### src/rtl/z80fi_ir_monitor.sv
// Cross-instruction shadow tracker for the Z80 I and R registers on the z80fi retirement stream.
// Optional R tracking is compiled in with the Z80FI_IR_MON_R_EN macro.
module z80fi_ir_monitor #(
  parameter int unsigned ERR_CNT_W   = 8,
  parameter bit          STOP_ON_ERR = 1'b1
) (
  input  logic                 clk,
  input  logic                 reset_n,
  input  logic                 z80fi_valid,
  input  logic [31:0]          z80fi_insn,
  input  logic [2:0]           z80fi_insn_len,
  input  logic [1:0]           z80fi_m1_count,
  input  logic [7:0]           z80fi_a_rdata,
  input  logic [7:0]           z80fi_a_wdata,
  input  logic [7:0]           z80fi_i_rdata,
  input  logic [7:0]           z80fi_i_wdata,
  input  logic [7:0]           z80fi_r_rdata,
  input  logic [7:0]           z80fi_r_wdata,
  output logic                 shadow_valid,
  output logic [7:0]           shadow_i,
  output logic [7:0]           shadow_r,
  output logic                 err_pulse,
  output logic [2:0]           err_code,
  output logic [ERR_CNT_W-1:0] err_count,
  output logic [15:0]          insn_count
);

  typedef enum logic [1:0] {StUnsync, StTrack, StFault} state_e;

  state_e                state_q, state_d;
  logic                  shadow_valid_q, shadow_valid_d;
  logic [7:0]            shadow_i_q, shadow_i_d;
  logic                  err_pulse_q, err_pulse_d;
  logic [2:0]            err_code_q, err_code_d;
  logic [ERR_CNT_W-1:0]  err_count_q, err_count_d;
  logic [15:0]           insn_count_q, insn_count_d;

  logic       is_ed2, is_ldia, is_ldai;
  logic [7:0] exp_i;
  logic [2:0] chk_code;

  assign is_ed2  = (z80fi_insn_len == 3'd2);
  assign is_ldia = is_ed2 && (z80fi_insn[15:0] == 16'h47ED);
  assign is_ldai = is_ed2 && (z80fi_insn[15:0] == 16'h57ED);
  assign exp_i   = is_ldia ? z80fi_a_rdata : z80fi_i_rdata;

`ifdef Z80FI_IR_MON_R_EN
  logic       is_ldra, is_ldar;
  logic [1:0] m1_eff;
  logic [7:0] shadow_r_q, shadow_r_d;
  logic [7:0] exp_r, ldar_a;
  logic       unused_insn;

  assign is_ldra = is_ed2 && (z80fi_insn[15:0] == 16'h4FED);
  assign is_ldar = is_ed2 && (z80fi_insn[15:0] == 16'h5FED);
  assign m1_eff  = (z80fi_m1_count == 2'd0) ? 2'd1 : z80fi_m1_count;
  // Refresh counter only advances the low 7 bits; bit 7 is software-owned.
  assign exp_r   = is_ldra ? z80fi_a_rdata
                           : {shadow_r_q[7], shadow_r_q[6:0] + {5'd0, m1_eff}};
  assign ldar_a  = {shadow_r_q[7], shadow_r_q[6:0] + 7'd2};
  assign shadow_r    = shadow_r_q;
  assign unused_insn = ^z80fi_insn[31:16];
`else
  logic unused_r;
  assign shadow_r = 8'h00;
  assign unused_r = ^{z80fi_insn[31:16], z80fi_r_rdata, z80fi_r_wdata, z80fi_m1_count};
`endif

  // Lowest-numbered failing check wins.
  always_comb begin
    chk_code = 3'd0;
    if (z80fi_i_rdata != shadow_i_q) begin
      chk_code = 3'd1;
    end else if (z80fi_i_wdata != exp_i) begin
      chk_code = 3'd2;
`ifdef Z80FI_IR_MON_R_EN
    end else if (z80fi_r_rdata != shadow_r_q) begin
      chk_code = 3'd3;
    end else if (z80fi_r_wdata != exp_r) begin
      chk_code = 3'd4;
    end else if (is_ldar && (z80fi_a_wdata != ldar_a)) begin
      chk_code = 3'd5;
`endif
    end else if (is_ldai && (z80fi_a_wdata != shadow_i_q)) begin
      chk_code = 3'd5;
    end
  end

  always_comb begin
    state_d      = state_q;
    shadow_i_d   = shadow_i_q;
    err_pulse_d  = 1'b0;
    err_code_d   = err_code_q;
    err_count_d  = err_count_q;
    insn_count_d = insn_count_q;
`ifdef Z80FI_IR_MON_R_EN
    shadow_r_d   = shadow_r_q;
`endif
    unique case (state_q)
      StUnsync: begin
        if (z80fi_valid) begin
          shadow_i_d   = z80fi_i_wdata;
`ifdef Z80FI_IR_MON_R_EN
          shadow_r_d   = z80fi_r_wdata;
`endif
          insn_count_d = insn_count_q + 16'd1;
          state_d      = StTrack;
        end
      end
      StTrack: begin
        if (z80fi_valid) begin
          if (chk_code == 3'd0) begin
            shadow_i_d   = exp_i;
`ifdef Z80FI_IR_MON_R_EN
            shadow_r_d   = exp_r;
`endif
            insn_count_d = insn_count_q + 16'd1;
          end else begin
            err_pulse_d = 1'b1;
            if (err_code_q == 3'd0) begin
              err_code_d = chk_code;
            end
            if (err_count_q != {ERR_CNT_W{1'b1}}) begin
              err_count_d = err_count_q + ERR_CNT_W'(1);
            end
            state_d = STOP_ON_ERR ? StFault : StUnsync;
          end
        end
      end
      StFault: ;
      default: state_d = StUnsync;
    endcase
    shadow_valid_d = (state_d == StTrack);
  end

  always_ff @(posedge clk or negedge reset_n) begin
    if (!reset_n) begin
      state_q        <= StUnsync;
      shadow_valid_q <= 1'b0;
      shadow_i_q     <= 8'h00;
      err_pulse_q    <= 1'b0;
      err_code_q     <= 3'd0;
      err_count_q    <= '0;
      insn_count_q   <= 16'd0;
    end else begin
      state_q        <= state_d;
      shadow_valid_q <= shadow_valid_d;
      shadow_i_q     <= shadow_i_d;
      err_pulse_q    <= err_pulse_d;
      err_code_q     <= err_code_d;
      err_count_q    <= err_count_d;
      insn_count_q   <= insn_count_d;
    end
  end

`ifdef Z80FI_IR_MON_R_EN
  always_ff @(posedge clk or negedge reset_n) begin
    if (!reset_n) begin
      shadow_r_q <= 8'h00;
    end else begin
      shadow_r_q <= shadow_r_d;
    end
  end
`endif

  assign shadow_valid = shadow_valid_q;
  assign shadow_i     = shadow_i_q;
  assign err_pulse    = err_pulse_q;
  assign err_code     = err_code_q;
  assign err_count    = err_count_q;
  assign insn_count   = insn_count_q;

endmodule

### config.mk
export PLATFORM = ihp-sg13g2
export DESIGN_NAME = z80fi_ir_monitor
export DESIGN_NICKNAME = d
export VERILOG_FILES = /design/src/rtl/z80fi_ir_monitor.sv
export SDC_FILE = /design/constraint.sdc
export NUM_CORES = 1
export LEC_CHECK = 0
export BUFFER_PORTS_ARGS = -buffer_cell sg13g2_buf_2
export CAP_MARGIN = 20
export CORE_MARGIN = 24
export CORE_UTILIZATION = 48
export DETAILED_ROUTE_END_ITERATION = 8
export PLACE_DENSITY = 0.81
export SYNTH_ARGS = -nofsm -noshare
export SYNTH_HDL_FRONTEND = slang
export SYNTH_SLANG_ARGS = --single-unit
### constraint.sdc
create_clock -name clk -period 2.6 [get_ports clk]
set_clock_uncertainty 0.1 [all_clocks]
set_input_delay 0.26 -clock clk [delete_from_list [all_inputs] [get_ports clk]]
set_output_delay 0.26 -clock clk [all_outputs]
set_load 0.02 [all_outputs]
==> impl_results.md, run 1 <==
- Most common cell after layout, fill and taps aside: buf_2
- Max-fanout violation count: 0
- Final worst path period share: between 80% and 90%
- Core ar.: about 8500 µm²
- Logic pwr share: 7.6%
- Post-CTS Setup Repair Bufs: 0
- Clock Sinks: 38
- Max Root-Sink Buffers: 2
- Die Y: between 100 and 150 µm
- DR vias: 1902
- Synth top area share: ~44%
- Reg-to-reg critical path startpoint: shadow_i[4]
- R2R Path End: shadow_i[4]
- Switching part of the total: 14.6%
- GP Congestion: ~0.56
- Largest net degree at the start of global routing: 9
- Ports: between 100 and 150
- FP Rows: 24
- Tmin final: 2300 ps
- DRC: 0
- Number of gates resized after cts: 0
- Commonest non-fill, non-tap cells in the layout: buf_2 (91), dfrbpq_1 (38), xor2_1 (25)
- Crit start category: input pin
- FF-to-FF path depth: 9
- Routed vias/inst: 5.55
- DR iter-0 viols: ~160
- TritonCTS clock tree: done
- Power Dens Cells: 214 nW/µm²
- Setup TNS: 0 ps
- Hold buffer count at CTS: 0
- Total grt overflow: 0
- GR Util All Layers: under 10%
- Fillers: around 440
- Initial Util: 50.1%
- RSZ-0062 raised after global routing: false
- R2r setup slk: 710 ps
- I/O Buffers: 90
- Net switching power figure: 0.000163 W
- Area grow syn2layout: 21.8%
- N_diodes: 0
- Clock root buffer: buf_4
- Worst VDD drop: 0.00197 V
- Syn Area/Cell: 18.0 µm²
- Num CTS Buffers: 9
- Final Hold Viols: 0
- HP Class: in2async
- WP data arrival: 2310 ps
- Die W: ~140 µm
- HPWL after DPL: 7680 µm
- Worst-Margin Slew: 376 ps
- Clock slew at reported path FFs: 40 ps
- Nets: around 430
- Overall routed net length: 9040 µm
- Total iterations of the first detailed-routing run: 4
- First-pass GRT wire length: 13700 µm
- Pint: 0.000951 W
- Distinct cells, synth: 31
- Power share of the clock group: a little under a quarter
- Synth area leaders: dfrbpq_1 (44%), mux2_1 (8.5%), xor2_1 (8.5%)
- Sequential share of power: 69.8%
- Crit end category: flip-flop
- H-Tree Depth: 3
- Synthesized cell area: ~4300 µm²
- Slew margin rel.: 85.0%
- Clk Latency, worst-skew pair: 220 ps
- Number of global-route vias before repair: 2022
- # Max-Cap Violations: 0
- DR WL Metal4: 153 µm
- Status: complete, no violations
- Ys Warns: 1
- Syn Inst Count: 238
- Max Fclk: between 400 and 500 MHz
- N_taps: 0
- Slack of the critical path: just under 300 ps
- Share of cells above drive strength 1: 32.4%
- Crit path kind: in2reg
- Max Used Layer: Metal4
- Crit-path max FO: 8
- DRT antenna net count: 0
- #FFs+latches synth: 38
- Fin. max-slew vios: 0
- WL Metal2: between 4000 and 5000 µm
- Pre-CTS setup slack: 29.7 ps
- Initial antenna violation count: 0
- Post-synth top area cell: dfrbpq_1
- Die ar.: 20300 µm²
- Detailed-route wire length per cell: 26.3 µm
- Sequential area share after synthesis: a little over two fifths
- Routed Metal3 length: 4190 µm
- WP data required: 2610 ps
- Final setup violation count: 0
- Leakage power: 240 nW
[cells by family after synthesis]
kind of cell	synth area share (%)
AND/OR/NAND/NOR	19.8
XOR/XNOR	15.3
flip-flops	43.5
multiplexers	12.2
buffers and inverters	5.56
AO/OA/AOI/OAI	3.44
other	0.170
[through the flow]
stage / total power (W) / instances / hold WS (ps) / cell area, µm² / utilization, %
after floorplan: 0.000825 / 245 / 206 / 4330 / -
final: 0.00111 / 343 / 146 / 5210 / 61.0
after global placement: 0.000867 / 332 / 169 / 5060 / 59.3
after CTS: 0.00112 / 343 / 142 / 5210 / 61.0
after global routing: 0.00116 / 343 / 131 / 5210 / 61.0
after detailed placement: 0.000870 / 332 / 178 / 5060 / 59.3
[how the worst max path moves through the flow]
stage | from | to | slack, ps | depth (start not counted)
after floorplan | z80fi_insn[3] | insn_count[14] | 520 | 11
final | z80fi_insn[3] | shadow_i[4] | 300 | 10
after global placement | z80fi_insn[3] | shadow_i[0] | 80 | 10
after global routing | z80fi_insn[0] | shadow_i[4] | 50 | 10
after CTS | z80fi_insn[3] | shadow_i[1] | 280 | 10
after detailed placement | z80fi_insn[3] | shadow_i[1] | 30 | 10
[synthesized netlist by cell type, drive strengths merged]
| cell type | n |
|---|---|
| buf | 15 |
| a21o | 3 |
| nand4 | 9 |
| o21ai | 4 |
| and4 | 3 |
| xor2 | 25 |
| or4 | 3 |
| a21oi | 3 |
| mux2 | 28 |
| and3 | 2 |
| nand2 | 11 |
| nor2 | 3 |
| a221oi | 2 |
| and2 | 8 |
| a22oi | 1 |
| inv | 13 |
| xnor2 | 20 |
| nand3 | 7 |
| or2 | 4 |
| nand2b | 7 |
| tielo | 1 |
| nor2b | 9 |
| dfrbpq | 38 |
| nor3 | 7 |
| nor4 | 12 |
[final cells by class]
cell class | instances | area (µm²) | share of cell area, %
Clock buffer | 9 | 131 | 2.51
Clock inverter | 2 | 10.9 | 0.209
Inverter | 13 | 70.8 | 1.36
Multi-Input combinational cell | 171 | 2170 | 41.7
Sequential cell | 38 | 1860 | 35.8
Tie cell | 8 | 58.1 | 1.12
Timing Repair Buffer | 102 | 905 | 17.4
[per-layer routing]
metal,vias to the layer above,GRT usage [%]
Metal5,-,0
Metal4,0,0
Metal3,29,10.0
Metal2,820,15.6
Metal1,1053,-
[power by group through the flow]
stage | logic, W | clock network, W | registers [W]
after global routing | 0.0000926 | 0.000287 | 0.000776
after CTS | 0.0000835 | 0.000260 | 0.000777
after global placement | 0.0000807 | 0 | 0.000787
after floorplan | 0.0000383 | 0 | 0.000787
after detailed placement | 0.0000833 | 0 | 0.000787
final | 0.0000842 | 0.000252 | 0.000778
[flip-flops by register name, summed over array words and instances (netlist names)]
signal	count
insn_count	16
shadow_i	8
err_pulse	1
err_code	3
shadow_valid	1
err_count	8
state_q	1
[worst max-delay path, stage by stage]
cell and delay [ps]:
buf_2 50, nor2b_1 90, nand4_1 260, nor4_2 390, mux2_1 190, nand4_1 150
or4_1 280, a21oi_2 180, buf_1 240, mux2_1 200
No activity file was read; power rests on OpenSTA's default activity.
==> run 2: changes to the inputs <==
--- a/config.mk
+++ b/config.mk
@@ -5,12 +5,13 @@
 export SDC_FILE = /design/constraint.sdc
 export NUM_CORES = 1
 export LEC_CHECK = 0
+export ABC_AREA = 1
 export BUFFER_PORTS_ARGS = -buffer_cell sg13g2_buf_2
 export CAP_MARGIN = 20
 export CORE_MARGIN = 24
-export CORE_UTILIZATION = 48
+export CORE_UTILIZATION = 50
 export DETAILED_ROUTE_END_ITERATION = 8
-export PLACE_DENSITY = 0.81
+export PLACE_DENSITY = 0.82
 export SYNTH_ARGS = -nofsm -noshare
 export SYNTH_HDL_FRONTEND = slang
 export SYNTH_SLANG_ARGS = --single-unit
==> impl_results.md, run 2 <==
- Clock root buffer: buf_4
- Overall routed net length: 11000 µm (+22%)
- Crit start category: input pin
- Syn Area/Cell: 13.3 µm² (-26%)
- Num CTS Buffers: 9 (unchanged)
- Detailed-route wire length per cell: 23.2 µm (-12%)
- Tmin final: 2130 ps (-174 ps)
- Slew margin rel.: 85.1% (+0.087 points)
- Leakage power: 245 nW (+1.8%)
- HP Class: in2async
- WL Metal2: 6150 µm (+31%)
- Max-fanout violation count: 0 (unchanged)
- Most frequent cell after synthesis: nand2_1
- #FFs+latches synth: 38 (unchanged)
- RSZ-0062 raised after global routing: false
- Power Dens Cells: 397 nW/µm² (+86%)
- N_taps: 0 (unchanged)
- Clk Latency, worst-skew pair: 230 ps (about the same)
- Routed Metal3 length: 4560 µm (+9.0%)
- Ys Warns: 1 (unchanged)
- Post-CTS Setup Repair Bufs: 0 (unchanged)
- GP Congestion: 0.523 (-6.8%)
- Max Root-Sink Buffers: 2 (unchanged)
- Clock Sinks: 38 (unchanged)
- Number of gates resized after cts: 0 (unchanged)
- Most common cell after layout, fill and taps aside: nand2_1
- Pre-CTS setup slack: 248 ps (+218 ps)
- Max Fclk: 470 MHz (+8.2%)
- DRT antenna net count: 0 (unchanged)
- DP Cell Count: 464 (+40%)
- HPWL after DPL: 9450 µm (+23%)
- Die W: 147 µm (+3.2%)
- Crit path kind: in2reg
- Distinct cells, synth: 26 (-16%)
- Slack of the critical path: 470 ps (+174 ps)
- Clock slew at reported path FFs: 40 ps (about the same)
- H-Tree Depth: 3 (unchanged)
- Largest net degree at the start of global routing: 9 (unchanged)
- TritonCTS clock tree: done
- Final core occ: 62.4% (+1.4 points)
- Initial antenna violation count: 0 (unchanged)
- DRC: 0 (unchanged)
- Setup TNS: 0 ps (unchanged)
- # Max-Cap Violations: 0 (unchanged)
- Commonest non-fill, non-tap cells in the layout: nand2_1 (99), buf_2 (90), dfrbpq_1 (38)
- Core ar.: 9340 µm² (+9.5%)
- Fillers: 522 (+19%)
- Routed vias/inst: 5.32 (-4.0%)
- Total iterations of the first detailed-routing run: 4 (unchanged)
- Final setup violation count: 0 (unchanged)
- Nets: 563 (+31%)
- Number of global-route vias before repair: 2599 (+29%)
- DR iter-0 viols: 138 (-12%)
- FP Rows: 25 (+4.2%)
- Synth area leaders: dfrbpq_1 (38%), nand2_1 (15%), xnor2_1 (8.3%)
- I/O Buffers: 90 (unchanged)
- Syn Inst Count: 368 (+55%)
- Sequential area share after synthesis: 38.1% (-5.5 points)
- Worst VDD drop: 0.00548 V (+180%)
- Worst-Margin Slew: 374 ps (-2.17 ps)
- Fin. max-slew vios: 0 (unchanged)
- Post-synth top area cell: dfrbpq_1
- N_diodes: 0 (unchanged)
- Crit-path max FO: 8 (unchanged)
- Area grow syn2layout: 19.3%
- Hold buffer count at CTS: 0 (unchanged)
- Ys flop type: dfrbpq_1
- Synthesized cell area: 4890 µm² (+14%)
- Die ar.: 21600 µm² (+6.5%)
- Most instantiated cells after synthesis: nand2_1 (99), dfrbpq_1 (38), nand3_1 (37)
- First-pass GRT wire length: 17000 µm (+24%)
- GR Util All Layers: 7.06% (+0.82 points)
- Initial Util: 52.3% (+2.2 points)
- Final worst path period share: 81.9% (-6.7 points)
- WP data required: 2600 ps (about the same)
- Ports: 133 (unchanged)
- Synth top area share: 38.1% (-5.5 points)
- Final Hold Viols: 0 (unchanged)
- Status: complete, no violations
- Die Y: 147 µm (+3.2%)
- Non-filler cells, final: 475 (+38%)
- WP data arrival: 2130 ps (-180 ps)
- Total grt overflow: 0 (unchanged)
- Share of cells above drive strength 1: 26.3% (-6.0 points)
- DR WL Metal4: 307 µm (+100%)
- Number of flip-flops in the largest register: 16 (unchanged)
- DR vias: 2528 (+33%)
- Crit end category: flip-flop
[run 2: report_power, final]
group          internal [W]  total (W)  switching [W]
logic              0.000360   0.000813       0.000454
registers           0.00109    0.00125       0.000156
clock network      0.000129   0.000258       0.000129
[run 2: logic make-up after synthesis]
| logic type | Yosys count | share of synthesized area, % |
|---|---|---|
| XOR/XNOR | 44 | 13.1 |
| other | 1 | 0.148 |
| AND/OR/NAND/NOR | 206 | 35.7 |
| buffers and inverters | 46 | 6.90 |
| AO/OA/AOI/OAI | 33 | 6.12 |
| flip-flops | 38 | 38.1 |
[run 2: cell type report]
| cell class | count | area, µm² | share of cell area [%] |
|---|---|---|---|
| clock inverters | 2 | 10.9 | 0.187 |
| inverters | 31 | 171 | 2.92 |
| repair buffers | 104 | 918 | 15.7 |
| clock buffers | 9 | 131 | 2.24 |
| flip-flops and latches | 38 | 1860 | 31.9 |
| multi-input cells | 283 | 2680 | 46.0 |
| tie cells | 8 | 58.1 | 0.995 |
[run 2: worst max-delay path, stage by stage]
cell and delay [ps]:
buf_2 50, nand2_1 60, nor2_2 80, nand2_2 60, nor2b_2 160, nand2_2 220, nand2b_2 80, nand2_2 70
nand2_1 50, nand2_1 50, nor2_1 70, nand2_1 70, nor2_2 100, nand3_1 130, nand2_2 70, nand2_2 90
buf_1 160, buf_1 170, o21ai_1 120
[run 2: through the flow]
stage	hold WS, ps	total power, W	instance area (µm²)
floorplan	179	0.00178	4940
global placement	184	0.00205	5690
detailed placement	192	0.00208	5690
CTS	158	0.00234	5830
global route	151	0.00247	5830
finish	163	0.00232	5830
[run 2: final timing paths]
path,startpoint,end,slack [ps],cells past startpoint
max,z80fi_insn[9],insn_count[7],470,19
min,reset_n,insn_count[3],160,1
max reg2reg,insn_count[0],insn_count[15],680,15
min reg2reg,err_code[2],err_code[2],200,2
max in group asynchronous,reset_n,insn_count[15],1720,3
min in group clk,z80fi_i_wdata[3],shadow_i[3],180,3
[run 2: routing by layer]
metal	global-route usage, %	vias to the layer above	share of wire [%]
Metal5	0	-	0
Metal4	0	0	2.8
Metal3	10.8	52	41
Metal2	18.4	1080	56
Metal1	-	1396	-
==> run 3: changes to the inputs <==
==> constraint.sdc (replaced) <==
create_clock -name clk -period 2.04 [get_ports clk]
set_clock_uncertainty 0.1 [all_clocks]
set_input_delay 0.204 -clock clk [delete_from_list [all_inputs] [get_ports clk]]
set_output_delay 0.204 -clock clk [all_outputs]
set_load 0.02 [all_outputs]
==> impl_results.md, run 3 (synthesis gave the netlist of run 2 again) <==
- Non-filler cells, final: 484 (+1.9%)
- Max incr delay on CP: 180 ps (-40 ps)
- Final worst path period share: 89.4%
- Most frequent CP cell: nand2_2
- # Max-Cap Violations: 0 (unchanged)
- Logic pwr share: 36.4% (+1.3 points)
- Final Hold Viols: 0 (unchanged)
- Slack of the critical path: 217 ps (-253 ps)
- DR vias: 2497 (-1.2%)
- WP data arrival: 1810 ps (-320 ps)
- Crit end category: flip-flop
- Routed Metal3 length: 4360 µm (-4.5%)
- Commonest non-fill, non-tap cells in the layout: nand2_1 (98), buf_2 (91), nand3_1 (37)
- Max Root-Sink Buffers: 2 (unchanged)
- Num CTS Buffers: 9 (unchanged)
- FP Rows: 25 (unchanged)
- Crit-path max FO: 8 (unchanged)
- Number of global-route vias before repair: 2604 (+0.19%)
- Pwr Total: 0.00302 W (+30%)
- Power share of the clock group: 10.9% (-0.2 points)
- Die Y: 147 µm (unchanged)
- HPWL after DPL: 9340 µm (-1.1%)
- Max-fanout violation count: 0 (unchanged)
- H-Tree Depth: 3 (unchanged)
- Worst Path Buf+Inv: 3 (unchanged)
- Total iterations of the first detailed-routing run: 4 (unchanged)
- Clock slew at reported path FFs: 40 ps (about the same)
- Crit start category: input pin
- Sequential share of power: 52.7% (-1.1 points)
- Hold buffer count at CTS: 0 (unchanged)
- Pre-CTS setup slack: 3.39 ps (-245 ps)
- Grt peak-use layer: Metal2
- GRT Metal4 Usage: 0.297% (+0.30 points)
- TritonCTS clock tree: done
- N_taps: 0 (unchanged)
- Number of flip-flops in the largest register: 16 (unchanged)
- DR WL Metal4: 240 µm (-22%)
- Critical path cell sequence: buf_2 > nor3_1 > nor2b_1 > nand2_2 > nand2b_2 > nand2_2 > xnor2_1 > nor2_1 > nand2_1 > nor2_2 > nand3_1 > nand2_2 > nand2_2 > buf_8 > buf_4 > o21ai_1
- Largest net degree at the start of global routing: 9 (unchanged)
- GR Util Metal3: 10.4% (-0.39 points)
- Nets: 572 (+1.6%)
- Net switching power figure: 0.000947 W (+28%)
- Core ar.: 9340 µm² (unchanged)
- Clock Sinks: 38 (unchanged)
- GP Congestion: 0.528 (+0.90%)
- HP Class: in2async
- DRT antenna net count: 0 (unchanged)
- Slew margin rel.: 89.4% (+4.3 points)
- RSZ-0062 raised after global routing: false
- Clock root buffer: buf_4
- Most common cell after layout, fill and taps aside: nand2_1
- Hold Slack: 80.7 ps (-82.4 ps)
- Crit path max-delay cell type: nor2b_1
- Detailed-route wire length per cell: 22.3 µm (-3.7%)
- Crit path kind: in2reg
- Die ar.: 21600 µm² (unchanged)
- Tmin final: 1820 ps
- DRC: 0 (unchanged)
- DP Cell Count: 472 (+1.7%)
- Area grow syn2layout: 23.2%
- Setup TNS: 0 ps (unchanged)
- Die W: 147 µm (unchanged)
- First-pass GRT wire length: 16700 µm (-1.4%)
- Share of cells above drive strength 1: 29.1% (+2.8 points)
- WL Metal2: 6220 µm (+1.2%)
- Largest delay share family, worst path: simple AND/OR/NAND/NOR gates
- Initial Util: 52.3% (unchanged)
- Power Dens Cells: 501 nW/µm² (+26%)
- I/O Buffers: 90 (unchanged)
- Leakage power: 240 nW (-1.8%)
- Total grt overflow: 0 (unchanged)
- Fin. max-slew vios: 0 (unchanged)
- WP data required: 2030 ps (-570 ps)
- Metal2 usage: 18.1% (-0.21 points)
- Routed vias/inst: 5.16 (-3.1%)
- Clk Latency, worst-skew pair: 220 ps (about the same)
- Fillers: 501 (-4.0%)
- Switching part of the total: 31.4% (-0.47 points)
- Worst-Margin Slew: 267 ps (-107 ps)
- Pint: 0.00207 W (+31%)
- Status: complete, no violations
- Worst VDD drop: 0.00739 V (+35%)
- Final setup violation count: 0 (unchanged)
- Max Fclk: between 500 and 600 MHz
- N_diodes: 0 (unchanged)
- Overall routed net length: 10800 µm (-1.8%)
- Initial antenna violation count: 0 (unchanged)
- Ports: 133 (unchanged)
- DR iter-0 viols: 164 (+19%)
- GR Util All Layers: 6.97% (-0.093 points)
run 3: cell count changes in the layout (fill, tap and decap cells not counted):
cell / previous run / this run
buf_1: 14 / 12
buf_2: 90 / 91
buf_4: 9 / 15
buf_8: 0 / 4
dfrbpq_1: 38 / 36
dfrbpq_2: 0 / 2
nand2_1: 99 / 98
nand2_2: 11 / 12
nor2_1: 17 / 15
nor2_2: 3 / 5
run 3: final cells by class:
cell class                      instances  area [µm²]  area share (%)
Inverter                               31         171            2.83
Tie cell                                8        58.1           0.964
Clock inverter                          2        10.9           0.181
Timing Repair Buffer                  113        1090            18.2
Multi-Input combinational cell        283        2690            44.7
Clock buffer                            9         131            2.17
Sequential cell                        38        1870            31.0
run 3: power groups by stage:
| stage | Combinational (W) | Clock (W) | Sequential [W] |
|---|---|---|---|
| 2_1_floorplan | 0.000564 | 0 | 0.00171 |
| 3_3_place_gp | 0.00108 | 0 | 0.00159 |
| 3_5_place_dp | 0.00110 | 0 | 0.00160 |
| 4_1_cts | 0.00111 | 0.000338 | 0.00159 |
| 5_1_grt | 0.00121 | 0.000370 | 0.00163 |
| 6_report | 0.00110 | 0.000330 | 0.00159 |
run 3: path summary, 6_finish.rpt:
path | startpoint | end | slack (ps) | cells after the start
hold / removal | reset_n | err_count[6] | 80 | 1
setup / recovery | z80fi_insn[13] | insn_count[9] | 220 | 16
hold reg to reg | err_code[1] | err_code[1] | 200 | 2
setup reg to reg | insn_count[2] | insn_count[15] | 220 | 15
max in group asynchronous | reset_n | err_count[3] | 1290 | 3
min in group clk | z80fi_i_wdata[3] | shadow_i[3] | 130 | 3
run 3: worst reg2reg max path: stages, from the launching register on:
cell and delay, ps:
dfrbpq_1 220, nand3_1 150, nor2_2 100, nand2_1 110, nor2b_2 80, nand2_1 100, nor2b_2 80, nand2_1 100
nor2b_2 80, nand2_1 100, nor2_2 100, nand2_2 70, nor2b_2 70, nand2_1 60, xor2_1 100, o21ai_1 80
run 3: through the flow:
stage	cell area, µm²	utilization [%]
finish	6020	64.5
global route	6020	64.5
CTS	5990	64.1
detailed placement	5840	62.5
global placement	5840	62.5
floorplan	4940	-
run 3: per-layer routing:
layer / share of wire, % / vias up
Metal1: - / 1416
Metal2: 57 / 1038
Metal3: 40 / 43
Metal4: 2.2 / 0
Metal5: 0 / -
run 3: repair_timing:
action / 4_1_cts / 5_1_grt
setup endpoints to repair: 0 / 5
setup buffers: 0 / 1
resized for setup: 0 / 5
